$ cat config.mk
export PLATFORM = ihp-sg13g2
export DESIGN_NAME = ex_alu_stage
export DESIGN_NICKNAME = d
export VERILOG_FILES = /design/src/rtl/ex_alu_stage_pkg.sv /design/src/rtl/ex_alu_stage_alu_core.sv /design/src/rtl/ex_alu_stage.sv
export SDC_FILE = /design/constraint.sdc
export NUM_CORES = 1
export LEC_CHECK = 0
export BUFFER_PORTS_ARGS = -buffer_cell sg13g2_buf_2
export CELL_PAD_IN_SITES_DETAIL_PLACEMENT = 1
export CELL_PAD_IN_SITES_GLOBAL_PLACEMENT = 1
export CORE_MARGIN = 20
export CORE_UTILIZATION = 35
export CTS_BUF_LIST = sg13g2_buf_2 sg13g2_buf_4 sg13g2_buf_8
export DETAILED_ROUTE_END_ITERATION = 12
export GPL_ROUTABILITY_DRIVEN = 0
export HOLD_SLACK_MARGIN = 0.05
export PLACE_DENSITY_LB_ADDON = 0.1
export SKIP_CTS_REPAIR_TIMING = 1
export SLEW_MARGIN = 20
export SYNTH_ARGS = -nofsm -noshare
export SYNTH_HDL_FRONTEND = slang
export SYNTH_HIERARCHICAL = 1
export SYNTH_SLANG_ARGS = --single-unit
export TNS_END_PERCENT = 20
$ cat constraint.sdc
create_clock -name clk -period 2.58 [get_ports clk]
set_clock_uncertainty 0.15 [all_clocks]
set_input_delay 0.258 -clock clk [delete_from_list [all_inputs] [get_ports clk]]
set_output_delay 0.258 -clock clk [all_outputs]
set_load 0.01 [all_outputs]
$ cat src/rtl/ex_alu_stage_pkg.sv
// Shared ALUop encodings and width for the EX-stage ALU and any future consumers of alu_core.
// Codes not listed here, including ALU_XXX, are treated as illegal by the datapath.
package ex_alu_stage_pkg;

   localparam int ALU_W = 4;

   localparam logic [ALU_W-1:0] ALU_ADDU = 4'd0;
   localparam logic [ALU_W-1:0] ALU_SUBU = 4'd1;
   localparam logic [ALU_W-1:0] ALU_AND  = 4'd2;
   localparam logic [ALU_W-1:0] ALU_OR   = 4'd3;
   localparam logic [ALU_W-1:0] ALU_XOR  = 4'd4;
   localparam logic [ALU_W-1:0] ALU_NOR  = 4'd5;
   localparam logic [ALU_W-1:0] ALU_SLT  = 4'd6;
   localparam logic [ALU_W-1:0] ALU_SLTU = 4'd7;
   localparam logic [ALU_W-1:0] ALU_SLL  = 4'd8;
   localparam logic [ALU_W-1:0] ALU_SRL  = 4'd9;
   localparam logic [ALU_W-1:0] ALU_SRA  = 4'd10;
   localparam logic [ALU_W-1:0] ALU_LUI  = 4'd11;
   localparam logic [ALU_W-1:0] ALU_BEQ  = 4'd12;
   localparam logic [ALU_W-1:0] ALU_BNE  = 4'd13;
   localparam logic [ALU_W-1:0] ALU_XXX  = 4'd15;

   function automatic logic is_branch_op(input logic [ALU_W-1:0] op);
      return (op == ALU_BEQ) || (op == ALU_BNE);
   endfunction

endpackage

$ cat src/rtl/ex_alu_stage_alu_core.sv
// Purely combinational ALU: result, branch resolution and illegal-op flag from alu_op, a, b.
// Zero latency, no flow control; shared by the EX stage and any later compare/forwarding unit.
module alu_core
   import ex_alu_stage_pkg::*;
#(
   parameter int DW = 32
)
(
   input  logic [ALU_W-1:0] alu_op,
   input  logic [DW-1:0]    a,
   input  logic [DW-1:0]    b,
   output logic [DW-1:0]    result,
   output logic             br_taken,
   output logic             is_branch,
   output logic             illegal
);

   logic [4:0] shamt;
   assign shamt = a[4:0];

   always_comb begin
      result    = '0;
      br_taken  = 1'b0;
      is_branch = is_branch_op(alu_op);
      illegal   = 1'b0;
      case (alu_op)
         ALU_ADDU: result = a + b;
         ALU_SUBU: result = a - b;
         ALU_AND:  result = a & b;
         ALU_OR:   result = a | b;
         ALU_XOR:  result = a ^ b;
         ALU_NOR:  result = ~(a | b);
         ALU_SLT:  result = {{(DW-1){1'b0}}, ($signed(a) < $signed(b))};
         ALU_SLTU: result = {{(DW-1){1'b0}}, (a < b)};
         ALU_SLL:  result = b << shamt;
         ALU_SRL:  result = b >> shamt;
         ALU_SRA:  result = $signed(b) >>> shamt;
         ALU_LUI:  result = b << 16;
         ALU_BEQ: begin
            result   = a - b;
            br_taken = (a == b);
         end
         ALU_BNE: begin
            result   = a - b;
            br_taken = (a != b);
         end
         // ALU_XXX and unassigned codes still flow so MEM/WB can raise the exception
         default:  illegal = 1'b1;
      endcase
   end

endmodule

$ cat src/rtl/ex_alu_stage.sv
// EX-stage ALU plus single-entry EX/MEM register; 1-cycle latency, full throughput.
// in_ready = !out_valid || out_ready, so a MEM stall holds all outputs and back-pressures ID/EX.
module ex_alu_stage
   import ex_alu_stage_pkg::*;
#(
   parameter int DW   = 32,
   parameter int SB_W = 8
)
(
   input  logic             clk,
   input  logic             reset,
   input  logic             in_valid,
   output logic             in_ready,
   input  logic [ALU_W-1:0] alu_op,
   input  logic [DW-1:0]    a,
   input  logic [DW-1:0]    b,
   input  logic [SB_W-1:0]  sb_in,
   input  logic             flush,
   output logic             out_valid,
   input  logic             out_ready,
   output logic [DW-1:0]    result,
   output logic [SB_W-1:0]  sb_out,
   output logic             br_valid,
   output logic             br_taken,
   output logic             illegal
);

   logic [DW-1:0] alu_result;
   logic          alu_br_taken;
   logic          alu_is_branch;
   logic          alu_illegal;
   logic          capture;

   alu_core #(.DW(DW)) u_alu_core (
      .alu_op    (alu_op),
      .a         (a),
      .b         (b),
      .result    (alu_result),
      .br_taken  (alu_br_taken),
      .is_branch (alu_is_branch),
      .illegal   (alu_illegal)
   );

   assign in_ready = !out_valid || out_ready;
   assign capture  = in_valid && in_ready && !flush;

   // flush beats capture and drain; result/sb_out are left stale when out_valid drops
   always_ff @(posedge clk or posedge reset) begin
      if (reset) begin
         out_valid <= 1'b0;
         result    <= '0;
         sb_out    <= '0;
         br_valid  <= 1'b0;
         br_taken  <= 1'b0;
         illegal   <= 1'b0;
      end else if (flush) begin
         out_valid <= 1'b0;
         br_valid  <= 1'b0;
         br_taken  <= 1'b0;
         illegal   <= 1'b0;
      end else if (capture) begin
         out_valid <= 1'b1;
         result    <= alu_result;
         sb_out    <= sb_in;
         br_valid  <= alu_is_branch;
         br_taken  <= alu_br_taken;
         illegal   <= alu_illegal;
      end else if (out_ready) begin
         out_valid <= 1'b0;
         br_valid  <= 1'b0;
         br_taken  <= 1'b0;
         illegal   <= 1'b0;
      end
   end

endmodule

==> results of run 1 <==
[flip-flops by register name (all words and copies together) (netlist names)]
name,count
br_valid,1
br_taken,1
result,32
out_valid,1
illegal,1
sb_out,8
[power by group through the flow]
stage | sequential, mW | combinational (mW) | clock [mW]
floorplan | 1.19 | 1.07 | 0
global placement | 1.17 | 1.72 | 0
detailed placement | 1.17 | 1.74 | 0
CTS | 1.17 | 1.75 | 0.522
global route | 1.18 | 1.95 | 0.551
finish | 1.16 | 1.79 | 0.517
[layer usage]
layer	vias to the layer above	wire length [microns]
Metal5	-	174
Metal4	6	3710
Metal3	445	36400
Metal2	6735	36300
Metal1	6890	-
[synth_stat cells]
library cell / count
mux4_1: 14
a21oi_2: 3
or2_1: 20
nor4_1: 11
and4_1: 5
nor3_1: 53
xnor2_1: 49
a22oi_1: 45
inv_2: 1
buf_1: 153
or3_1: 7
nand4_1: 26
inv_1: 65
nand2_2: 1
nor3_2: 4
nor2_1: 175
or4_1: 3
a221oi_1: 57
buf_16: 6
and3_1: 6
xor2_1: 32
nor2b_1: 42
and2_1: 42
mux2_1: 150
o21ai_1: 190
a21oi_1: 164
nand2b_1: 47
nand3_1: 60
nand2b_2: 2
buf_4: 6
nor4_2: 1
buf_8: 1
buf_2: 57
dfrbpq_1: 44
nand3b_1: 10
nand2_1: 156
a21o_1: 46
[stage by stage]
step	setup slack [ns]	total power, mW	hold WS, ns	setup TNS, ns	utilization (%)
after floorplan	0.268	2.26	0.150	0	-
after global placement	-0.152	2.89	0.138	-1.18	40.1
after detailed placement	-0.217	2.92	0.144	-1.75	40.1
after CTS	-0.00526	3.44	0.0338	-0.00526	40.6
after global routing	-0.0483	3.68	0.0852	-0.131	41.1
final	0.0600	3.47	0.114	0	41.1
[worst max-delay path, stage by stage]
cell and delay (ns):
buf_2 0.07, buf_4 0.10, inv_2 0.04, buf_1 0.22, buf_2 0.20, buf_1 0.21
mux2_1 0.23, mux2_1 0.18, o21ai_1 0.18, nor2b_1 0.15, or3_1 0.18, a221oi_1 0.11
nand4_1 0.16, mux2_1 0.14
[cell type report]
type                    count  area (sq um)
fillers                  4422         32800
multi-input cells        1421         15400
repair buffers            573          4780
flip-flops and latches     44          2160
inverters                  66           363
clock buffers               9           212
clock inverters             4          21.8
[final timing paths]
check	endpoint	slack (ns)
worst max register to register	result[21]	1.17
worst min register to register	illegal	0.15
worst max-delay path	result[24]	0.06
max in group asynchronous	result[1]	1.45
min in group asynchronous	result[31]	0.36
worst min-delay path	sb_out[6]	0.11
[logic make-up (layout without fill, tap and decap cells)]
family | Yosys count | in the layout | share of synthesized area [%]
flip-flops | 44 | 44 | 10.9
buffers and inverters | 289 | 652 | 11.9
AND/OR/NAND/NOR | 671 | 671 | 28.9
multiplexers | 164 | 164 | 16.4
XOR/XNOR | 81 | 81 | 5.92
AO/OA/AOI/OAI | 505 | 505 | 26.0
==> run summary, run 1 <==
The number of placed I/O pins came out at 126. In this run the power density over the cells is 152 nW/um^2. The die covers 77400 sq um. The horizontal extent of the die is 278 microns. In this run the biggest area consumer among cell types represents 13.7% of the synthesized area. The post-layout minimum cycle time is 2.52 ns.

The clock sink count is 44. The core area is 55700 sq um. In this run the core area contains 62 standard-cell rows.

Summing over every cut layer, the via total after detailed routing is 14100. In this run the mean area of a mapped cell was 11.3 sq um. The final max-slew violation count is 0.

The internal portion of total power is 2.14 mW. mux2_1 takes more of the synthesized area than any other cell. The instance count along the most critical hold path came out at 2. The number of antenna diodes in the final layout is 0. The via count of the first global-routing pass is 14500. The switching portion of total power is 38.2%. The start point of the critical path is a[1]. The netlist area before placement came out at 19800 sq um. Once detail routing completed, the nets flagged for antenna violations numbered 0. The iteration count of the initial detailed-routing pass is 6. The achievable clock frequency is 397 MHz. The count of synthesis-stage warnings from yosys came out at 4.

The worst setup path is of the input port to flop kind. Summed over all nets, the switching power comes to 1.33 mW. The signed area change from the synthesized netlist to the final layout is 15.4%.

The sum of overflow across all layers after global routing came out at 0. The flow ran to the end, and the final reports show no timing, DRC or antenna violations. The HPWL after detailed placement is 66100 microns.

Once placement completed, the tool counted placed cells totaling 2090. The Metal2 track utilization from global routing is 29.3%. The count of different cell masters after synthesis came out at 37. The critical path arrival came out at 2.44 ns. The tree is rooted in a buf_8. The CTS clock-pin slew for the worst setup and hold paths is 0.04 ns. After synthesis the netlist holds a flip-flop and latch count of 44. The post-placement cell area came out at 22300 sq um.

The clock network latency to the later pin of the worst-skew pair came out at 0.19 ns. Summed over all cells, the static leakage comes to 1930 nW. The routed via count divided by cell count is 6.65.

The number of nets produced by synthesis came out at 1835. The number of clock buffers added by TritonCTS is 9. The initial core utilization is 35.6%. After detailed routing, the average wire length per cell comes to 36.2 microns. The maximum fanout encountered on the critical timing path came out at 8. In the routed design, unresolved DRC markers number 0. The depth of the worst register-to-register path came out at 4. The reg-to-reg startpoint is out_valid.

For this run, global-route usage on Metal4 was measured as 0.848%. The clock tree buffer depth is 2. The number of setup violations in the final report came out at 0. Across every metal layer, demand over resource in global routing totals 12.8%. With fillers left out, the area of the finished cells amounts to 22900 sq um. The worst slew margin relative to its limit is 77.6%. STA puts the critical path data required time at 2.50 ns.

The hold path startpoint is sb_in[6]. Port buffering added 125 buffers. Leaving out fill and tap cells, the most frequent cell in the layout is buf_1.

The vertical die dimension came out at 278 microns. The number of nets at the end of the flow is 2196. The worst min-delay path class is input port to flop. The reported max-cap violation count came out at 0. The post-detailed-routing wire length is 76600 microns. The maximum vdd drop came out at 2.44 mV. STA classifies the critical path endpoint as a flop. The number of max-fanout violations in the final report is 0. The number of hold violations in the final report is 0. By area the synthesized netlist is led by mux2_1 14%, dfrbpq_1 11%, o21ai_1 8.7%, a21oi_1 7.5%, nor2_1 6.4%. In the layout the commonest cells are 390 x buf_1, 190 x o21ai_1, 174 x nor2_1.

The share of total power dissipated in the clock network is 14.9%. The CTS tree is built. The initial detailed-routing violation count is 909.

The share of the clock period used by the worst path after layout came out at 97.7%. The final non-filler cell total is 2117. The number of standard cells after synthesis is 1754.

The share of post-route cells with drive strength above 1 is 10.0%. Setup repair after global routing could not meet its margin everywhere. The worst setup path is launched from an input port.

The Metal3 global-route usage is 21.7%. The maximum number of pins on one net before global-route repair came out at 9. During tapcell insertion the tool placed 0 well taps. The sequential share of the synthesized area is 10.9%. The combinational share of power came out at 51.6%. The actual transition at the worst max-transition pin came out at 0.561 ns. The number of antenna violations at the first check in global routing is 0. Sequential cells account for 33.5% of the total power.

The first global-routing pass estimated 111000 microns of wire. The H-tree level count came out at 3. The most heavily used metal layer in global routing is Metal2.
Note: power is estimated with default switching activity, not from simulation.
==> run 2, diff against run 1 <==
- ABC_AREA: unset -> 1
- CTS_CLUSTER_SIZE: unset -> 7
==> run 2 against run 1 <==
Against the previous run:
- count of clock-buffer cells in the layout stayed put
- global-route usage up 0.41 points
- the flow now finishes with violations (setup timing)
- non-clock buffer count fell by 82
- largest cell class unchanged
==> run summary, run 2 <==
The final max-slew violation count was 0 (unchanged). The via count of the first global-routing pass came out at 13600 (-6.3%). The count of fill cells added during filler insertion came to 4133 (-6.5%). The number of nets produced by synthesis came out at 1862 (+1.5%). The sum of overflow across all layers after global routing is 0 (unchanged). The post-detailed-routing wire length is 71300 microns (-7.0%). The parity-gate share of the synthesized area counting xor and xnor cells came out at 1.84% (-4.1 points). Leaving out fill and tap cells, the most frequent cells in the layout are 328 x nand2_1, 324 x buf_1, 221 x a21oi_1. The synthesized-area fraction occupied by ao, oa, aoi and oai cells was 25.5% (-0.50 points). The iteration count of the initial detailed-routing pass is 5 (-1). The number of placed I/O pins is 126 (unchanged). The area share of the largest cell type after synthesis is 14.5% (+0.77 points). The count of synthesis-stage warnings from yosys came out at 4 (unchanged). The simple logic cell fraction of the synthesized area is 42.2% (+13 points).

The register with the most flip-flops in the final layout is result. The power per unit of standard cell area came out at 146 nW/um^2 (-3.3%). The maximum number of pins on one net before global-route repair is 9 (unchanged). The vertical die dimension came out at 263 microns (-5.6%). The maximum vdd drop came to 4.43 mV (+82%). The post-DP HPWL is 62400 microns (-5.7%). The tree is rooted in a buf_8.

The initial detailed-routing violation count is 952 (+4.7%). The run finished, with violations left. The critical path arrival came to 2.69 ns (+0.25 ns). The clock tree buffer depth is 2 (unchanged). The cell with the largest stage delay on the worst path is o21ai_1. The worst setup path is captured at a flop. The number of hold violations in the final report is 0 (unchanged). The clock network latency to the later pin of the worst-skew pair came out at 0.17 ns (-0.02 ns). The number of well-tap cells placed is 0 (unchanged). The count of different cell masters after synthesis came to 35 (-5.4%). TritonCTS built the clock tree. The worst slew margin relative to its limit is 85.5% (+7.9 points).

The total via count after detailed routing is 13800 (-2.0%). The signed area change from the synthesized netlist to the final layout is 17.5%. Yosys attributes the largest share of cell area to nand2_1 14%, dfrbpq_1 12%, a21oi_1 12%, nor2_1 8.5%, o21ai_1 8.1%. The actual transition at the worst max-transition pin came to 0.363 ns (-0.198 ns). The routed wirelength normalized by instance count came out at 33.0 microns (-8.7%). The number of max-fanout violations in the final report was 0 (unchanged). The worst setup path is of the input port to flop kind. The total inserted antenna cells came out at 0 (unchanged). The final worst-path setup slack came out at -0.198 ns (-0.258 ns). The min-delay analysis places its worst path in the category input port to flop. The number of rows in the core area came out at 58 (-6.5%).

The post-detailed-route count of antenna-violating nets is 0 (unchanged). The share of the clock period used by the worst path after layout came out at 108% (+10 points). The largest registers in the layout are result: 32 flops, sb_out: 8 flops. The sequential share of the synthesized area is 12.4% (+1.6 points).

The initial core utilization is 35.6% (-0.051 points). The share of post-route cells with drive strength above 1 came out at 12.9% (+2.9 points). The nature of the critical path startpoint is an input port.

The final core utilization is 41.8% (+0.72 points). The number of buffers created by CTS was 9 (unchanged). The post-route DRC violation count is 0 (unchanged). After synthesis, the largest family of logic cells by area is simple AND/OR/NAND/NOR gates. The primary flip-flop cell chosen by synthesis mapping is dfrbpq_1. The number of flip-flops under the largest register name is 32 (unchanged). The library cell used most frequently in the layout, excluding fill and tap cells, is nand2_1.

The checks that failed: setup timing. The share of synthesized area spent on multiplexers came to 3.14% (-13 points). Setup repair after global routing could not meet its margin everywhere. The netlist area before placement is 17300 sq um (-13%). The horizontal extent of the die is 263 microns (-5.6%).

The achievable clock frequency came out at 360 MHz (-9.3%). The count of input and output buffers came out at 125 (unchanged). The first-pass GRT wire length was 102000 microns (-8.4%). The clock sink count is 44 (unchanged). The number of nets at the end of the flow is 2236 (+1.8%).

The routed via count divided by cell count came out at 6.39 (-3.8%). nand2_1 takes more of the synthesized area than any other cell. The leakage power came out at 1610 nW (-17%).

The most numerous cell type found on the critical path is nand2_2. The mean cell area of the mapped netlist came out at 9.74 sq um (-14%). The H-tree level count came out at 3 (unchanged).

The number of standard cells after synthesis came out at 1781 (+1.5%). The die footprint was 69000 sq um (-11%). The core area is 48700 sq um (-12%). The most instantiated library cell after synthesis is nand2_1. Ranked by instance count, the synthesized netlist is headed by 346 x nand2_1, 224 x a21oi_1, 207 x inv_1, 203 x nor2_1, 154 x o21ai_1.

The overall power consumption is 2.99 mW (-14%). The largest incremental delay on the critical path is 0.17 ns (-0.06 ns). The post-layout minimum cycle time came to 2.78 ns (+0.258 ns).

The number of setup violations in the final report came to 13 (+13). The total routing usage reported by global routing is 13.2% (+0.41 points). The number of antenna violations at the first check in global routing came out at 0 (unchanged). The CTS clock-pin slew for the worst setup and hold paths came out at 0.03 ns (about the same). The maximum fanout encountered on the critical timing path is 3 (-5). The reported max-cap violation count came out at 0 (unchanged). The number of synthesized register bits is 44 (unchanged). The data required time at the worst endpoint came out at 2.49 ns (about the same).
run 2: changes by cell type after synthesis, moves of 35 or more:
cell | previous run | this run
a21oi_1 | 164 | 224
buf_1 | 153 | 96
buf_2 | 57 | 8
inv_1 | 65 | 207
mux2_1 | 150 | 30
nand2_1 | 156 | 346
nand2_2 | 1 | 56
nand4_1 | 26 | 61
o21ai_1 | 190 | 154
run 2: cell type report:
type | count | area (sq um) | area share, %
multi-input combinational | 1390 | 12700 | 62.2
timing repair buffer | 491 | 4050 | 19.9
clock inverter | 4 | 21.8 | 0.107
sequential | 44 | 2160 | 10.6
clock buffer | 9 | 212 | 1.04
inverter | 219 | 1260 | 6.20
run 2: kinds of logic (layout without fill, tap and decap cells):
kind of cell	Yosys count	count (layout)
compound gates	456	456
simple gates	882	882
buf+inv	347	723
xor+xnor	22	22
mux	30	30
flops	44	44
run 2: per-layer routing:
layer	up-vias	routed length, microns	global-route usage, %
Metal1	6695	-	-
Metal2	6600	33300	31.2
Metal3	482	33000	21.8
Metal4	15	4860	0.799
Metal5	-	100	0
run 2: where the power goes:
group          internal (mW)  switching [mW]  total (mW)
Combinational          0.517           0.909        1.43
Clock                  0.261           0.193       0.455
Sequential              1.07          0.0347        1.10
Total                   1.85            1.14        2.99
run 2: final timing paths:
| check | startpoint | to | depth (start not counted) | slack (ns) |
|---|---|---|---|---|
| worst min-delay path | flush | out_valid | 2 | 0.09 |
| max in group asynchronous | reset | result[17] | 5 | 1.41 |
| worst min register to register | sb_out[3] | sb_out[3] | 2 | 0.13 |
| min in group asynchronous | reset | sb_out[3] | 2 | 0.27 |
| worst max-delay path | b[0] | result[30] | 34 | -0.20 |
| worst max register to register | out_valid | result[14] | 7 | 1.09 |
run 2: critical path, delay by kind of cell:
kind | cells | cell delay (ns)
AOI/OAI and AO/OA | 3 | 0.43
and+or+nand+nor | 28 | 1.73
buffers and inverters | 3 | 0.27
run 2: per-stage QoR:
| step | setup slack, ns | cells | hold WS (ns) | instance area (sq um) | TNS [ns] |
|---|---|---|---|---|---|
| 2_1_floorplan | 0.0793 | 1781 | 0.139 | 17300 | 0 |
| 3_3_place_gp | -0.281 | 2126 | 0.124 | 19800 | -3.57 |
| 3_5_place_dp | -0.387 | 2126 | 0.127 | 19800 | -5.05 |
| 4_1_cts | -0.199 | 2139 | 0.0741 | 20100 | -1.29 |
| 5_1_grt | -0.387 | 2157 | 0.0687 | 20400 | -4.07 |
| 6_report | -0.198 | 2157 | 0.0860 | 20400 | -1.30 |
==> run 3, diff against run 2 <==
- SKIP_LAST_GASP: unset -> 1
==> run 3 against run 2 <==
Against the previous run:
- non-clock buffer count stayed put
- critical path type unchanged
- highest routed layer unchanged
- via count is 0.11% lower
- the run still ends with setup timing unresolved
- final cell count stayed put
- worst setup slack worse by 0.022 ns
- routed wire length hardly changed
- global-route usage stayed put
- die area stayed put
- power is 0.17% lower
- maximum frequency is 0.80% lower
==> run summary, run 3 (synthesis gave the netlist of run 2 again) <==
The number of max-fanout violations in the final report was 0 (unchanged). The number of buffers created by CTS is 9 (unchanged). The final worst-path setup slack was -0.221 ns (-0.0225 ns). The achievable clock frequency is 357 MHz (-0.80%).

Among cell families on the critical path, the largest total delay comes from simple AND/OR/NAND/NOR gates. The CTS clock-pin slew for the worst setup and hold paths was 0.03 ns (about the same). The worst slew margin relative to its limit is 85.5% (about the same).

The count of input and output buffers is 125 (unchanged). The buffer cell driving the clock tree root is buf_8. The number of rows in the core area is 58 (unchanged). The run finished, with violations left.

The worst reg-to-reg setup slack came out at 1.08 ns (about the same). The horizontal extent of the die was 263 microns (unchanged). The number of well-tap cells placed came to 0 (unchanged). The number of flip-flops under the largest register name is 32 (unchanged). The sum of overflow across all layers after global routing was 0 (unchanged). The largest incremental delay on the critical path is 0.18 ns (about the same). The die footprint is 69000 sq um (unchanged).

The clock tree buffer depth is 2 (unchanged). The total area of multi-input combinational cells came out at 12700 sq um (-0.11%). The checks that failed: setup timing. The worst setup path is captured at a flop.

The actual transition at the worst max-transition pin is 0.363 ns (-0.000954 ns). The core area is 48700 sq um (unchanged). The initial detailed-routing violation count is 1027 (+7.9%). In the final layout, the registers with the most flip-flops are result: 32 flops, sb_out: 8 flops. More flip-flops sit in one register than any other, and that register is result. The vertical die dimension is 263 microns (unchanged).

Leaving out fill and tap cells, the most frequent cells in the layout are 333 x buf_1, 329 x nand2_1, 223 x a21oi_1. The post-placement cell area came out at 19800 sq um (unchanged). The post-detailed-route count of antenna-violating nets came out at 0 (unchanged). The via count of the first global-routing pass is 13600 (unchanged).

The maximum vdd drop is 4.44 mV (+0.19%). The clock sink count is 44 (unchanged). The number of nets at the end of the flow came out at 2236 (unchanged). The reported max-cap violation count is 0 (unchanged). The post-layout minimum cycle time came out at 2.80 ns (+0.0225 ns).

The worst min-delay path class is input port to flop. The number of placed I/O pins was 126 (unchanged). The count of fill cells added during filler insertion is 4132 (-0.024%).

The library cell used most frequently in the layout, excluding fill and tap cells, is buf_1. The CTS tree is built. The final max-slew violation count came to 0 (unchanged). The power per unit of standard cell area is 146 nW/um^2 (about the same).

The clock network latency to the later pin of the worst-skew pair came out at 0.17 ns (about the same). The total negative setup slack came out at -1.88 ns (-0.580 ns). The critical path arrival is 2.71 ns (+0.02 ns). The initial core utilization was 35.6% (unchanged). The post-detailed-routing wire length came out at 71200 microns (about the same). The area growth from synthesis to layout is 17.4%. The maximum fanout encountered on the critical timing path is 3 (unchanged). The share of the clock period used by the worst path after layout came out at 109% (+0.87 points). The post-route DRC violation count came to 0 (unchanged).

In this design, the critical path's most frequently occurring cell is nand2_2. The data required time at the worst endpoint is 2.49 ns (about the same). The post-DP HPWL came out at 62400 microns (unchanged). The final core utilization was 41.8% (-0.063 points). The iteration count of the initial detailed-routing pass came out at 5 (unchanged). The first-pass GRT wire length is 102000 microns (unchanged).

The total routing usage reported by global routing came out at 13.2% (unchanged). The sequential standard cell area came out at 2160 sq um (unchanged). The H-tree level count was 3 (unchanged). The number of setup violations in the final report came to 16 (+3). The worst setup path is launched from an input port. Setup repair after global routing could not meet its margin everywhere.

The overall power consumption is 2.98 mW (-0.17%). The critical path in this run is classified as input port to flop. The leakage power is 1610 nW (+0.11%).

The number of hold violations in the final report is 0 (unchanged). The routed via count divided by cell count is 6.39 (-0.11%). The number of antenna violations at the first check in global routing is 0 (unchanged).

The share of post-route cells with drive strength above 1 is 12.4% (-0.56 points). The total via count after detailed routing was 13800 (-0.11%). The total inserted antenna cells came out at 0 (unchanged).

The critical path buffer and inverter count came out at 3 (unchanged). The maximum number of pins on one net before global-route repair is 9 (unchanged). The summed area of non-filler cells in the final layout is 20400 sq um (-0.15%). The routed wirelength normalized by instance count is 33.0 microns (about the same).

On the critical path, the stage with the largest delay is an instance of o21ai_1.
run 3: report_power, final:
| part | switching [mW] | internal, mW |
|---|---|---|
| Combinational | 0.909 | 0.515 |
| Sequential | 0.0346 | 1.07 |
| Clock | 0.191 | 0.261 |
| Total | 1.13 | 1.85 |
run 3: path summary, 6_finish.rpt:
| check | start | to | cells past startpoint |
|---|---|---|---|
| worst max-delay path | b[0] | result[30] | 34 |
| worst min-delay path | flush | out_valid | 2 |
| worst max register to register | out_valid | result[14] | 7 |
| worst min register to register | sb_out[3] | sb_out[3] | 2 |
| max in group asynchronous | reset | result[17] | 5 |
| min in group asynchronous | reset | sb_out[3] | 2 |
run 3: per-layer routing:
metal / part of all wire, % / GRT usage, % / wire length (microns) / up-vias
Metal1: - / - / - / 6693
Metal2: 47 / 31.2 / 33200 / 6576
Metal3: 46 / 21.8 / 32900 / 495
Metal4: 7.0 / 0.799 / 4970 / 13
Metal5: 0.20 / 0 / 145 / -
run 3: final cells by class:
| class | count | share of cell area [%] |
|---|---|---|
| Clock buffer | 9 | 1.04 |
| Clock inverter | 4 | 0.107 |
| Inverter | 219 | 6.21 |
| Multi-Input combinational cell | 1390 | 62.2 |
| Sequential cell | 44 | 10.6 |
| Timing Repair Buffer | 491 | 19.8 |
run 3: worst reg2reg max path, stage by stage (launching register included):
cell and delay (ns):
dfrbpq_1 0.19, nand2_2 0.08, buf_1 0.19, buf_1 0.19, buf_1 0.20, buf_1 0.19
nand4_1 0.14, nand2_1 0.06
run 3: stage by stage:
stage	cells	hold WS [ns]	setup slack [ns]
final	2157	0.0885	-0.221
after global routing	2157	0.0687	-0.387
after CTS	2139	0.0741	-0.199
after detailed placement	2126	0.127	-0.387
after global placement	2126	0.124	-0.281
after floorplan	1781	0.139	0.0793
